===== src/rtl/sm_debug_panel_if.sv =====
// Board-side bundle of the debug panel: raw keys and register data in,
// register address, page index and LED drive out.
interface sm_debug_panel_if #(
    parameter int DATA_WIDTH = 32,
    parameter int LED_WIDTH  = 4,
    parameter int ADDR_WIDTH = 5
);
    localparam int NUM_PAGES  = DATA_WIDTH / LED_WIDTH;
    localparam int PAGE_WIDTH = (NUM_PAGES > 1) ? $clog2(NUM_PAGES) : 1;

    logic                  key_addr;
    logic                  key_page;
    logic [DATA_WIDTH-1:0] regData;
    logic [ADDR_WIDTH-1:0] regAddr;
    logic [PAGE_WIDTH-1:0] page;
    logic [LED_WIDTH-1:0]  led;

    modport master (
        input  key_addr, key_page, regData,
        output regAddr, page, led
    );

    modport slave (
        output key_addr, key_page, regData,
        input  regAddr, page, led
    );
endinterface


===== src/rtl/sm_debug_panel.sv =====
// SchoolMIPS board debug panel: two debounced keys step the register address
// and the displayed data slice; LEDs show the slice or, briefly, the new address.
module sm_debug_key #(
    parameter int DEBOUNCE_CYCLES = 1000000
) (
    input  logic clk,
    input  logic rst_n,
    input  logic key,
    output logic press
);
    localparam int CNT_WIDTH = (DEBOUNCE_CYCLES > 1) ? $clog2(DEBOUNCE_CYCLES) : 1;

    logic [1:0]           sync;
    logic                 s;
    logic                 clean;
    logic                 clean_last;
    logic [CNT_WIDTH-1:0] cnt;

    assign s = sync[1];

    always_ff @(posedge clk) begin
        if (!rst_n) begin
            sync       <= 2'b11;
            clean      <= 1'b1;
            clean_last <= 1'b1;
            cnt        <= '0;
            press      <= 1'b0;
        end else begin
            sync       <= {sync[0], key};
            clean_last <= clean;
            // one-cycle pulse on the debounced falling edge only
            press      <= clean_last & ~clean;
            if (s == clean) begin
                cnt <= '0;
            end else if (cnt == CNT_WIDTH'(DEBOUNCE_CYCLES - 1)) begin
                clean <= s;
                cnt   <= '0;
            end else begin
                cnt <= cnt + 1'b1;
            end
        end
    end
endmodule

module sm_debug_panel #(
    parameter int DATA_WIDTH      = 32,
    parameter int LED_WIDTH       = 4,
    parameter int ADDR_WIDTH      = 5,
    parameter int ADDR_RESET      = 2,
    parameter int DEBOUNCE_CYCLES = 1000000,
    parameter int SHOW_CYCLES     = 50000000,
    parameter int LED_ACTIVE_LOW  = 1
) (
    input  logic               clkIn,
    input  logic               rst_n,
    sm_debug_panel_if.master   bus
);
    localparam int NUM_KEYS    = 2;
    localparam int NUM_PAGES   = DATA_WIDTH / LED_WIDTH;
    localparam int PAGE_WIDTH  = (NUM_PAGES > 1) ? $clog2(NUM_PAGES) : 1;
    localparam int TIMER_WIDTH = (SHOW_CYCLES > 1) ? $clog2(SHOW_CYCLES) : 1;
    localparam logic [LED_WIDTH-1:0] LED_MASK = {LED_WIDTH{(LED_ACTIVE_LOW != 0)}};

    typedef enum logic {SHOW_DATA, SHOW_ADDR} state_t;

    logic [NUM_KEYS-1:0] keys;
    logic [NUM_KEYS-1:0] press;
    logic                addr_press;
    logic                page_press;

    state_t                          state;
    logic [TIMER_WIDTH-1:0]          timer;
    logic [ADDR_WIDTH-1:0]           addr_q;
    logic [PAGE_WIDTH-1:0]           page_q;
    logic [LED_WIDTH-1:0]            led_q;
    logic [LED_WIDTH-1:0]            addr_led;
    logic [LED_WIDTH-1:0]            content;
    logic [NUM_PAGES-1:0][LED_WIDTH-1:0] slices;

    assign keys = {bus.key_page, bus.key_addr};

    for (genvar i = 0; i < NUM_KEYS; i++) begin : g_key
        sm_debug_key #(.DEBOUNCE_CYCLES(DEBOUNCE_CYCLES)) u_key (
            .clk   (clkIn),
            .rst_n (rst_n),
            .key   (keys[i]),
            .press (press[i])
        );
    end

    // address key has priority when both pulses land on the same cycle
    assign addr_press = press[0];
    assign page_press = press[1] & ~press[0];

    if (ADDR_WIDTH >= LED_WIDTH) begin : g_addr_trunc
        assign addr_led = addr_q[LED_WIDTH-1:0];
    end else begin : g_addr_ext
        assign addr_led = {{(LED_WIDTH - ADDR_WIDTH){1'b0}}, addr_q};
    end

    assign slices = bus.regData;

    always_comb begin
        content = slices[page_q];
        if (state == SHOW_ADDR) content = addr_led;
    end

    always_ff @(posedge clkIn) begin
        if (!rst_n) begin
            state  <= SHOW_DATA;
            timer  <= '0;
            addr_q <= ADDR_WIDTH'(ADDR_RESET);
            page_q <= '0;
            led_q  <= LED_MASK;
        end else begin
            led_q <= content ^ LED_MASK;

            if (addr_press) begin
                addr_q <= addr_q + 1'b1;
                page_q <= '0;
            end else if (page_press) begin
                if (page_q == PAGE_WIDTH'(NUM_PAGES - 1)) page_q <= '0;
                else                                      page_q <= page_q + 1'b1;
            end

            case (state)
                SHOW_DATA: begin
                    if (addr_press) begin
                        state <= SHOW_ADDR;
                        timer <= TIMER_WIDTH'(SHOW_CYCLES - 1);
                    end
                end
                SHOW_ADDR: begin
                    if (addr_press)       timer <= TIMER_WIDTH'(SHOW_CYCLES - 1);
                    else if (page_press)  state <= SHOW_DATA;
                    else if (timer == '0) state <= SHOW_DATA;
                    else                  timer <= timer - 1'b1;
                end
                default: state <= SHOW_DATA;
            endcase
        end
    end

    assign bus.regAddr = addr_q;
    assign bus.page    = page_q;
    assign bus.led     = led_q;
endmodule


===== src/flat_wrapper.sv =====
// flat-port wrapper written by rule: the top's interface ports become plain ports
module sm_debug_panel_flat 
#(
    parameter int DATA_WIDTH      = 32,
    parameter int LED_WIDTH       = 4,
    parameter int ADDR_WIDTH      = 5,
    parameter int ADDR_RESET      = 2,
    parameter int DEBOUNCE_CYCLES = 1000000,
    parameter int SHOW_CYCLES     = 50000000,
    parameter int LED_ACTIVE_LOW  = 1
)
  (clkIn, rst_n, bus_key_addr, bus_key_page, bus_regData, bus_regAddr, bus_page, bus_led);
  sm_debug_panel_if #(.DATA_WIDTH(DATA_WIDTH), .LED_WIDTH(LED_WIDTH), .ADDR_WIDTH(ADDR_WIDTH)) bus_i ();
  input  logic clkIn;
  input  logic rst_n;
  input wire logic [$bits(bus_i.key_addr)-1:0] bus_key_addr;
  input wire logic [$bits(bus_i.key_page)-1:0] bus_key_page;
  input wire logic [$bits(bus_i.regData)-1:0] bus_regData;
  output wire logic [$bits(bus_i.regAddr)-1:0] bus_regAddr;
  output wire logic [$bits(bus_i.page)-1:0] bus_page;
  output wire logic [$bits(bus_i.led)-1:0] bus_led;
  assign bus_i.key_addr = bus_key_addr;
  assign bus_i.key_page = bus_key_page;
  assign bus_i.regData = bus_regData;
  assign bus_regAddr = bus_i.regAddr;
  assign bus_page = bus_i.page;
  assign bus_led = bus_i.led;
  sm_debug_panel #(.DATA_WIDTH(DATA_WIDTH), .LED_WIDTH(LED_WIDTH), .ADDR_WIDTH(ADDR_WIDTH), .ADDR_RESET(ADDR_RESET), .DEBOUNCE_CYCLES(DEBOUNCE_CYCLES), .SHOW_CYCLES(SHOW_CYCLES), .LED_ACTIVE_LOW(LED_ACTIVE_LOW)) u_core (.clkIn(clkIn), .rst_n(rst_n), .bus(bus_i));
endmodule

===== config.mk =====
export PLATFORM = ihp-sg13g2
export DESIGN_NAME = sm_debug_panel_flat
export DESIGN_NICKNAME = d
export VERILOG_FILES = /design/src/rtl/sm_debug_panel_if.sv /design/src/rtl/sm_debug_panel.sv /design/src/flat_wrapper.sv
export SDC_FILE = /design/constraint.sdc
export NUM_CORES = 1
export LEC_CHECK = 0
export BUFFER_PORTS_ARGS = -buffer_cell sg13g2_buf_2
export CAP_MARGIN = 0
export CORE_UTILIZATION = 30
export CTS_BUF_LIST = sg13g2_buf_8
export CTS_CLUSTER_DIAMETER = 120
export CTS_CLUSTER_SIZE = 5
export DETAILED_ROUTE_END_ITERATION = 8
export GPL_TIMING_DRIVEN = 1
export PLACE_DENSITY_LB_ADDON = 0.1
export SLEW_MARGIN = 40
export SYNTH_ARGS = -nofsm -noshare
export SYNTH_HDL_FRONTEND = slang
export SYNTH_SLANG_ARGS = --single-unit

===== constraint.sdc =====
create_clock -name clkIn -period 3.7 [get_ports clkIn]
set_input_delay 0.555 -clock clkIn [delete_from_list [all_inputs] [get_ports clkIn]]
set_output_delay 0.555 -clock clkIn [all_outputs]
set_load 0.01 [all_outputs]

# Word-level counts from Yosys, hierarchy flattened
# Index checks and enable logic that the tools add are counted.
dict set report totals {
  ramBits 0
  mem_bits_ro 0
  inputBits 36
  latchBits 0
  wordCells 61
  out_inout_bits 12
  n_memories 0
  ff_bits 89
}
dict set report op_classes {
  n_shift 0
  muxes 14
  n_eq_ne 8
  n_reduce_logical 7
  div 0
  n_lt_le_gt_ge 1
  n_bitwise 11
  mul 0
  n_addsub 5
}
# cell count
set ops {}
lappend ops {{$mux 26} 4}
lappend ops {{$pmux 26 s2} 1}
lappend ops {{$add 20x1->20 const B} 2}
lappend ops {{$eq 20x20->1 const B} 2}
lappend ops {{$logic_not 26->1} 1}
lappend ops {{$sub 26x1->26 const B} 1}
lappend ops {{$bmux 4 s3} 1}
lappend ops {{$mux 4} 2}
lappend ops {{$not 1->1} 7}
lappend ops {{$ne 3x3->1 const B} 2}
lappend ops {{$reduce_or 3->1} 2}
lappend ops {{$add 5x1->5 const B} 1}
lappend ops {{$lt 3x4->1 const B} 1}
lappend ops {{$mux 1} 4}
lappend ops {{$not 4->4} 1}
lappend ops {{$reduce_and 2->1} 2}
lappend ops {{$add 3x1->3 const B} 1}
lappend ops {{$and 1x1->1} 3}
lappend ops {{$eq 3x3->1 const B} 1}
lappend ops {{$mux 3} 1}
lappend ops {{$reduce_and 3->1} 1}
lappend ops {{$eq 1x1->1} 2}
lappend ops {{$ne 2x2->1 const B} 1}
lappend ops {{$pmux 1 s2} 1}
lappend ops {{$reduce_or 2->1} 1}

# Longest topological paths before layout
# Gate-level depths: netlist (run 1).
dict set report depth {
  ltp_word 5
  depth_mapped 9
  ltp_nobuf 5
}

# By module
# From an unflattened synthesis (run 1), not the netlist that was laid out.
dict set report hier_totals {
  cells_unflattened 519
  area_unflattened_um2 8992.2
}
# mod area_per_inst_um2 instances cells_per_inst seq_area_each_um2
set modules_own_cells {}
lappend modules_own_cells {sm_debug_key 2362.3 2 133 1224.7}
lappend modules_own_cells {sm_debug_panel 4267.5 1 253 1910.6}

# Worst setup path after synthesis (run 1)
# No wires, ideal clock.
dict set report synth_path {
  kind {register -> register}
  start {register u_core.timer[19]}
  end {register u_core.timer[2]}
  n_path_buf 2
  setup_time_ns 0.120
  stages_incl_launch_ff 8
  synth_period_minus_slack_ns 1.230
  t_required_ns 3.580
  path_slack_ns 2.470
  arrival_time_ns 1.109
  cell_sequence {dfrbpq_1 > nor4_2 > nand4_1 > buf_4 > o21ai_1 > buf_4 > or4_1 > and4_1}
}
dict set report synth_between {
  elab_chain_len 3
}
# element line_no
set synth_lines {}
lappend synth_lines {{start, declared} sm_debug_panel.sv:72} ;# logic [TIMER_WIDTH-1:0] timer;
lappend synth_lines {{start signal, assigned} sm_debug_panel.sv:130} ;# timer <= TIMER_WIDTH'(SHOW_CYCLES - 1);
lappend synth_lines {{start signal, assigned} sm_debug_panel.sv:134} ;# if (addr_press) timer <= TIMER_WIDTH'(SHOW_CYCLES - 1);
lappend synth_lines {{start signal, assigned} sm_debug_panel.sv:137} ;# else timer <= timer - 1'b1;
lappend synth_lines {{$logic_not 26->1} sm_debug_panel.sv:136} ;# else if (timer == '0) state <= SHOW_DATA;
lappend synth_lines {{$ne 3x3->1 (no line)} -}
lappend synth_lines {{$reduce_and 3->1 (no line)} -}
# Every way passes these cells.
# A chain may end at the register's enable or synchronous reset.

# Worst setup path in the final report (run 1)
dict set report layout_path {
  start {register u_core.timer[20]}
  end {register u_core.timer[2]}
}
# The elaborated chain is that of the path after synthesis.

==> flow_summary.toml, run 1 <==
[run_status]
outcome = "finished, violations left"
violations = "max-fanout violations"

[setup_path]
arrival_ps = 1850
critPathMaxFanout = 8
required_ps = 3810
crit_type = "reg2reg"
startpoint_type = "flip-flop"
cp-end-kind = "flip-flop"

[cells_and_area]
fillers = 1810
syn2layout_area_growth_pct = 14.3
final_util = 0.351
regArea_um2 = 4360
layout-drive-gt1-share = 0.112
n_antenna_cell = 0
nets = 663
multi_input_area_um2 = 3800

[synthesis]
synth_cell_types = 33
avgSynthCellArea_um2 = 17.7
ys_seq_elements = 89
yosys.area.top_type_share = 0.504
synthCells = 489
synthTopCellsByArea = "dfrbpq_1 50%, nor2_1 5.6%, xor2_1 5.4%, mux4_1 3.5%, xnor2_1 3.5%"
yosys.area.top_type = "dfrbpq_1"
seq_area_frac_synth = 0.504
synth.most_common_cell = "dfrbpq_1"
yosys_most_used_dff = "dfrbpq_1"
netlist_area_um2 = 8660
synthTopCellsByCount = "89 x dfrbpq_1, 67 x nor2_1, 32 x xor2_1"
yosys_warnings = 1

[floorplanning]
die_area_um2 = 42000
start_util = 0.307
rows = 44
ios = 48
tap_cells = 0
die_w_um = 205
fp.dieH_um = 205
core_um2 = 28200

[routing]
drtIter0Drc = 110
drc_errors = 0
wl_per_cell_um = 22.3
wl_um = 14100
antenna_left = 0
vias = 3548
viasPerCell = 5.61
first_pass_iters = 4

[min_path]
min_path_type = "reg2reg"

[clock_tree]
cts_setup_buffers = 0
numCtsBuffers = 17
clock_sinks = 89
cts_resized = 0
clk_latency_ps = 230
cts_tree = "built"
cts_hold_buffers = 0
cts_root_buf = "buf_8"
clk_pin_slew_ps = 30
clk_path_buf_depth = 2
htree_num_levels = 4

[sta]
setup_viol = 0
rsz0062_at_grt = "no"
layout_setup_ws_ps = 1960
min_period_ps = 1740
relSlewSlack = 0.834
drv_slew = 0
tightest_slew_ps = 416
max_freq_ghz = 0.576
finalClockSkew_ps = 8.06
final_hold_viol_count = 0
post-route-period-util = 0.469
drv_fanout = 1
finalSetupTns_ps = 0

[power_and_ir_drop]
ir_drop_mv = 1.86
leakage_uw = 1.18
power-per-cell-area_nw_per_um2 = 194

[run]
max_cap_violations = 0

[placement]
portBuffers = 47
gp_congestion = 0.538
place_ws_ps = 2000
dp_hpwl_um = 10900

[grt]
grt_antenna_before_repair = 0
grt_max_degree = 17
grt-ovfl-total = 0
grtUsageTotal = 0.0480
grt_first_pass_wirelength_um = 23100
grt_pass1_vias = 3778
## cells in the final DEF, fill, tap and decap left out, types with 21 or more instances in the layout
master / instances
dfrbpq_1: 89
nand2_1: 31
tiehi: 89
nor2_1: 67
nand4_1: 22
nand3_1: 23
a21oi_1: 23
o21ai_1: 24
buf_2: 47
inv_1: 24
xnor2_1: 21
xor2_1: 32
## final cells by class
class                           count  share of cell area
Sequential cell                    89               0.441
Inverter                           17             0.00935
Tie cell                           89              0.0653
Clock buffer                       17              0.0405
Clock inverter                      7             0.00385
Timing Repair Buffer               65              0.0563
Multi-Input combinational cell    348               0.384
## worst paths after layout
check | to | slack, ps | depth (start not counted) | start
setup / recovery | u_core.timer[2] | 1960 | 6 | u_core.timer[20]
hold / removal | u_core.g_key[1].u_key.press | 250 | 2 | u_core.g_key[1].u_key.clean_last
setup reg to reg | u_core.timer[2] | 1960 | 6 | u_core.timer[20]
hold reg to reg | u_core.g_key[1].u_key.press | 250 | 2 | u_core.g_key[1].u_key.clean_last
## worst max-delay path, stage by stage (launching register included)
cell	delay (ps)
dfrbpq_1	210
nor4_2	280
nand4_1	230
buf_1	190
o21ai_1	370
or4_1	190
and4_1	150
## per-layer routing
metal | vias to the layer above | GRT usage | share of wire | wire length [um]
Metal1 | 1947 | - | - | -
Metal2 | 1572 | 0.114 | 0.52 | 7360
Metal3 | 29 | 0.0816 | 0.46 | 6500
Metal4 | 0 | 0 | 0.018 | 251
Metal5 | - | 0 | 0 | 0
## sequential cells by signal, indices dropped and copies added (netlist names)
signal                         flops
u_core.state                       1
u_core.g_key.u_key.clean           2
u_core.g_key.u_key.press           2
u_core.bus.regAddr                 5
u_core.g_key.u_key.cnt            40
u_core.bus.led                     4
u_core.g_key.u_key.clean_last      2
u_core.bus.page                    3
u_core.timer                      26
u_core.g_key.u_key.sync            4
## power breakdown
group / switching (uW) / internal, uW
registers: 1.38 / 1290
logic: 24.4 / 18.1
clock network: 246 / 340
total: 272 / 1650
## logic make-up after synthesis
family / after synthesis / share of synthesized area
mux: 9 / 0.0373
buf+inv: 51 / 0.0566
simple gates: 236 / 0.259
other cells: 1 / 0.000838
compound gates: 50 / 0.0536
flops: 89 / 0.504
xor+xnor: 53 / 0.0889
## stage by stage
stage	area, um^2	power, uW	instances	hold slack, ps
2_1_floorplan	9300	1330	577	240
3_3_place_gp	9460	1350	608	244
3_5_place_dp	9460	1350	608	244
4_1_cts	9900	1950	632	257
5_1_grt	9900	1990	632	274
6_report	9900	1920	632	253
No activity file was read; power rests on OpenSTA's default activity.
==> inputs of run 2 (changes only) <==
--- a/config.mk
+++ b/config.mk
@@ -5,6 +5,7 @@
 export SDC_FILE = /design/constraint.sdc
 export NUM_CORES = 1
 export LEC_CHECK = 0
+export ABC_AREA = 1
 export BUFFER_PORTS_ARGS = -buffer_cell sg13g2_buf_2
 export CAP_MARGIN = 0
 export CORE_UTILIZATION = 30
==> constraint.sdc (replaced) <==
create_clock -name clkIn -period 1.6 [get_ports clkIn]
set_input_delay 0.24 -clock clkIn [delete_from_list [all_inputs] [get_ports clkIn]]
set_output_delay 0.24 -clock clkIn [all_outputs]
set_load 0.01 [all_outputs]
==> flow_summary.toml, run 2 <==
[sta]
layout_setup_ws_ps = -72.6
setup_viol = 25
finalClockSkew_ps = 6.16
max_freq_ghz = 0.598
final_hold_viol_count = 0
drv_fanout = 1
rsz0062_at_grt = "yes"
finalSetupTns_ps = -1350
post-route-period-util = 1.05
min_period_ps = 1670
tightest_slew_ps = 323
relSlewSlack = 0.871
drv_slew = 0

[routing]
antenna_left = 0
vias = 4204
drc_errors = 0
drtIter0Drc = 168
viasPerCell = 5.05
first_pass_iters = 4
wl_per_cell_um = 18.2
wl_um = 15200

[clock_tree]
numCtsBuffers = 17
clock_sinks = 89
htree_num_levels = 4
clk_path_buf_depth = 2
cts_tree = "built"
cts_hold_buffers = 0
clk_pin_slew_ps = 30
clk_latency_ps = 230
cts_root_buf = "buf_8"

[synthesis]
synth-compound-area-share = 0.0531
synth_cell_types = 27
yosys.area.top_type = "dfrbpq_1"
avgSynthCellArea_um2 = 14.3
synthSimpleGateAreaFrac = 0.359
ys_seq_elements = 89
synth_xor_area_frac = 0.00843
yosys.area.top_type_share = 0.506
synthCells = 603
netlist_area_um2 = 8610
yosys_warnings = 1
synthTopCellsByArea = "dfrbpq_1 51%, nand2_1 7.8%, nor2_1 7.2%, nor3_1 6.4%, inv_1 5.0%"
synth_mux_area_frac = 0
seq_area_frac_synth = 0.506
synthTopCellsByCount = "92 x nand2_1, 89 x dfrbpq_1, 85 x nor2_1"
synth_comb_area_leader = "simple AND/OR/NAND/NOR gates"
yosys_most_used_dff = "dfrbpq_1"
synth.most_common_cell = "nand2_1"

[power_and_ir_drop]
leakage_uw = 1.11
power-per-cell-area_nw_per_um2 = 415
ir_drop_mv = 5.08

[floorplanning]
tap_cells = 0
die_area_um2 = 41800
die_w_um = 204
fp.dieH_um = 204
core_um2 = 28100
rows = 44
ios = 48
start_util = 0.306

[placement]
gp_congestion = 0.476
dp_hpwl_um = 11700
portBuffers = 47
placed_cells = 789

[setup_path]
crit_type = "reg2reg"
arrival_ps = 1780
required_ps = 1710
cp-end-kind = "flip-flop"
startpoint_type = "flip-flop"
reg2reg_depth = 13
critPathMaxFanout = 7

[cells_and_area]
layout_commonest_cell = "inv_1"
largest_reg_flops = 40
final_cell_mix = "91 x inv_1, 89 x tiehi, 84 x dfrbpq_1, 81 x nor2_1, 77 x nand2_1"
final_util = 0.386
stdcell_count = 832
n_antenna_cell = 0
layout-drive-gt1-share = 0.172
syn2layout_area_growth_pct = 25.8
top_register = "u_core.g_key.u_key.cnt"
nets = 856

[grt]
grt_max_degree = 17
grtUsageTotal = 0.0507
grt_first_pass_wirelength_um = 25000
grt_pass1_vias = 4402
grt-ovfl-total = 0
grt_antenna_before_repair = 0

[min_path]
whs_path_depth = 2
min_path_type = "in2reg"

[run_status]
violations = "max-fanout violations, negative setup slack"
outcome = "finished, violations left"

[run]
max_cap_violations = 0
run 2: cell count changes in the layout (fill, tap and decap cells not counted), moves of 15 or more:
| cell | previous run | this run |
|---|---|---|
| inv_1 | 24 | 91 |
| buf_1 | 18 | 69 |
| nand2_1 | 31 | 77 |
| nor3_1 | 13 | 54 |
| xor2_1 | 32 | 0 |
| nor2b_2 | 0 | 22 |
| nand3_1 | 23 | 42 |
| nand2_2 | 0 | 18 |
| xnor2_1 | 21 | 5 |
| nand4_1 | 22 | 7 |
run 2: worst max-delay path: stages, from the launching register on:
cell and delay (ps):
dfrbpq_2 180, nor2_2 70, nand4_1 140, nor3_2 110, nand4_1 150, nor3_2 110
nand3_1 130, nor3_2 100, nand3_1 120, nand2_2 90, nand2_2 90, buf_4 120
nand2_1 40, nor2b_2 100
run 2: area by class of cell:
| type | count | area [um^2] |
|---|---|---|
| Fill cell | 1858 | 17300 |
| Sequential cell | 89 | 4370 |
| Multi-Input combinational cell | 414 | 3760 |
| Timing Repair Buffer | 130 | 1150 |
| Tie cell | 89 | 646 |
| Inverter | 79 | 434 |
| Clock buffer | 17 | 401 |
| Clock inverter | 14 | 76.2 |
run 2: final timing paths:
path	start	to	slack, ps
worst min-delay path	bus_key_page	u_core.g_key[1].u_key.sync[0]	160
worst max-delay path	u_core.timer[0]	u_core.timer[15]	-70
worst max register to register	u_core.timer[0]	u_core.timer[15]	-70
worst min register to register	u_core.g_key[1].u_key.clean_last	u_core.g_key[1].u_key.press	250
run 2: metal layers:
layer / GRT usage / up-vias / wire length, um
Metal1: - / 2364 / -
Metal3: 0.0814 / 44 / 6360
Metal4: 0.000639 / 0 / 174
Metal5: 0 / - / 0
Metal2: 0.125 / 1796 / 8630
run 2: logic make-up (layout without fill, tap and decap cells):
| family | count (synthesis) | after routing |
|---|---|---|
| AO/OA/AOI/OAI | 49 | 49 |
| XOR/XNOR | 5 | 5 |
| buffers and inverters | 99 | 240 |
| flip-flops | 89 | 89 |
| other | 1 | 89 |
| AND/OR/NAND/NOR | 360 | 360 |
run 2: repair_timing:
item,4_1_cts,5_1_grt
hold endpoints to repair,0,0
pin swaps,3,18
setup endpoints to repair,28,43
resized for setup,2,18
setup buffers,3,10
run 2: through the flow:
step,power [uW],instance area [um^2],hold WS (ps),worst slack (ps)
4_1_cts,4550,10700,142,-125
5_1_grt,4640,10800,142,-322
2_1_floorplan,3070,9340,245,-356
6_report,4490,10800,164,-72.6
3_3_place_gp,3120,10200,255,-76.2
3_5_place_dp,3120,10200,255,-126
run 2: report_power, final:
part | internal (uW) | switching (uW)
Clock | 800 | 600
Combinational | 42.2 | 60.5
Sequential | 2990 | 2.33
==> inputs of run 3 (changes only) <==
--- a/config.mk
+++ b/config.mk
@@ -5,7 +5,7 @@
 export SDC_FILE = /design/constraint.sdc
 export NUM_CORES = 1
 export LEC_CHECK = 0
-export ABC_AREA = 1
+export ABC_AREA = 0
 export BUFFER_PORTS_ARGS = -buffer_cell sg13g2_buf_2
 export CAP_MARGIN = 0
 export CORE_UTILIZATION = 30
@@ -15,7 +15,7 @@
 export DETAILED_ROUTE_END_ITERATION = 8
 export GPL_TIMING_DRIVEN = 1
 export PLACE_DENSITY_LB_ADDON = 0.1
-export SLEW_MARGIN = 40
+export SLEW_MARGIN = 20
 export SYNTH_ARGS = -nofsm -noshare
 export SYNTH_HDL_FRONTEND = slang
 export SYNTH_SLANG_ARGS = --single-unit
==> flow_summary.toml, run 3 (synthesized netlist as in run 1, its figures left out) <==
[run_status]
outcome = "finished, violations left"
violations = "max-fanout violations"

[routing]
first_pass_iters = 4
antenna_left = 0
metal3_length_um = 6120
drtIter0Drc = 120
wl_per_cell_um = 21.7
vias = 3538
wl_metal2_um = 7790
drc_errors = 0
wl_metal4_um = 70
viasPerCell = 5.49
wl_um = 14000

[setup_path]
cp-end-kind = "flip-flop"
startpoint_type = "flip-flop"
arrival_ps = 1540
cp_top_family = "simple AND/OR/NAND/NOR gates"
required_ps = 1710
critPathBufInv = 1
crit_path_top_delay_cell = "o21ai_1"
cp_cell_sequence = "nor3_1 > nand4_1 > buf_1 > o21ai_1 > xor2_1 > nor2_1"
crit_type = "reg2reg"
critPathMaxStageDelay_ps = 290
critPathMaxFanout = 8

[clock_tree]
clk_pin_slew_ps = 30
htree_num_levels = 4
numCtsBuffers = 17
clock_sinks = 89
clk_path_buf_depth = 2
cts_tree = "built"
cts_root_buf = "buf_8"
clk_latency_ps = 230

[cells_and_area]
fillers = 1832
layout-drive-gt1-share = 0.113
largest_reg_flops = 40
top_register = "u_core.g_key.u_key.cnt"
final_cell_mix = "89 x dfrbpq_1, 89 x tiehi, 67 x nor2_1, 48 x buf_2, 32 x xor2_1"
n_antenna_cell = 0
stdcell_count = 645
syn2layout_area_growth_pct = 15.5
nets = 676

[placement]
gp_congestion = 0.541
dp_hpwl_um = 10700
placed_cells = 620
portBuffers = 47
place_ws_ps = 88.3

[sta]
layout_setup_ws_ps = 170
drv_fanout = 1
rsz0062_at_grt = "no"
setup_viol = 0
final_hold_viol_count = 0
relSlewSlack = 0.862
max_freq_ghz = 0.699
tightest_slew_ps = 347
finalClockSkew_ps = 5.43
finalSetupTns_ps = 0
post-route-period-util = 0.894
min_period_ps = 1430
drv_slew = 0

[grt]
grtUsageTotal = 0.0476
grt_antenna_before_repair = 0
grt_max_degree = 17
grt-ovfl-total = 0
grt_first_pass_wirelength_um = 23100
grt_pass1_vias = 3777

[power_and_ir_drop]
pwr-share-comb = 0.022
power-per-cell-area_nw_per_um2 = 445
total_power_uw = 4450
leakage_uw = 1.17
p_sw_frac = 0.142
seq_power_share = 0.672
ir_drop_mv = 4.03
clockPowerShare = 0.306
p_int_uw = 3820
switchingPower_uw = 632

[floorplanning]
tap_cells = 0
core_um2 = 28200
die_w_um = 205
start_util = 0.307
ios = 48
rows = 44
die_area_um2 = 42000
fp.dieH_um = 205

[min_path]
min_path_type = "in2reg"

[run]
max_cap_violations = 0
-- run 3: final timing paths --
check | from | to | slack, ps | cells after the start
max | u_core.timer[16] | u_core.timer[7] | 170 | 6
min | bus_key_addr | u_core.g_key[0].u_key.sync[0] | 160 | 2
max reg2reg | u_core.timer[16] | u_core.timer[7] | 170 | 6
min reg2reg | u_core.g_key[1].u_key.clean_last | u_core.g_key[1].u_key.press | 260 | 2
-- run 3: routing by layer --
metal	GRT usage	part of all wire	vias up
Metal2	0.115	0.56	1543
Metal3	0.0790	0.44	19
Metal5	0	0	-
Metal1	-	-	1976
Metal4	0	0.0050	0
-- run 3: cell type report --
type | instances | area (um^2) | share of cell area
clock inverter | 7 | 38.1 | 0.00381
multi-input combinational | 348 | 3810 | 0.381
timing repair buffer | 78 | 653 | 0.0653
inverter | 17 | 92.5 | 0.00925
tie | 89 | 646 | 0.0646
sequential | 89 | 4360 | 0.436
clock buffer | 17 | 401 | 0.0401
-- run 3: what timing repair did --
item,in CTS,in global routing
hold endpoints to repair,0,0
hold buffers,0,0
setup buffers,0,1
resized for setup,0,1
setup endpoints to repair,0,14
-- run 3: metrics by stage --
step                instance area [um^2]  utilization  hold WS, ps
floorplan                           9300            -          240
finish                             10000        0.355          165
CTS                                 9980        0.354          144
global route                       10000        0.355          138
global placement                    9550        0.339          249
detailed placement                  9550        0.339          253
-- run 3: power groups by stage --
stage                     registers [uW]  clock network [uW]  logic [uW]
after floorplan                     3020                   0        59.2
after global placement              3020                   0        98.6
after detailed placement            3020                   0        99.1
after CTS                           2990                1420        99.3
after global routing                2990                1520         114
final                               2990                1360        99.2
-- run 3: worst register-to-register path, stage by stage, from the launching register on --
cell      delay (ps)
dfrbpq_1         220
nor3_1           220
nand4_1          180
buf_1            190
o21ai_1          290
xor2_1           170
nor2_1            40
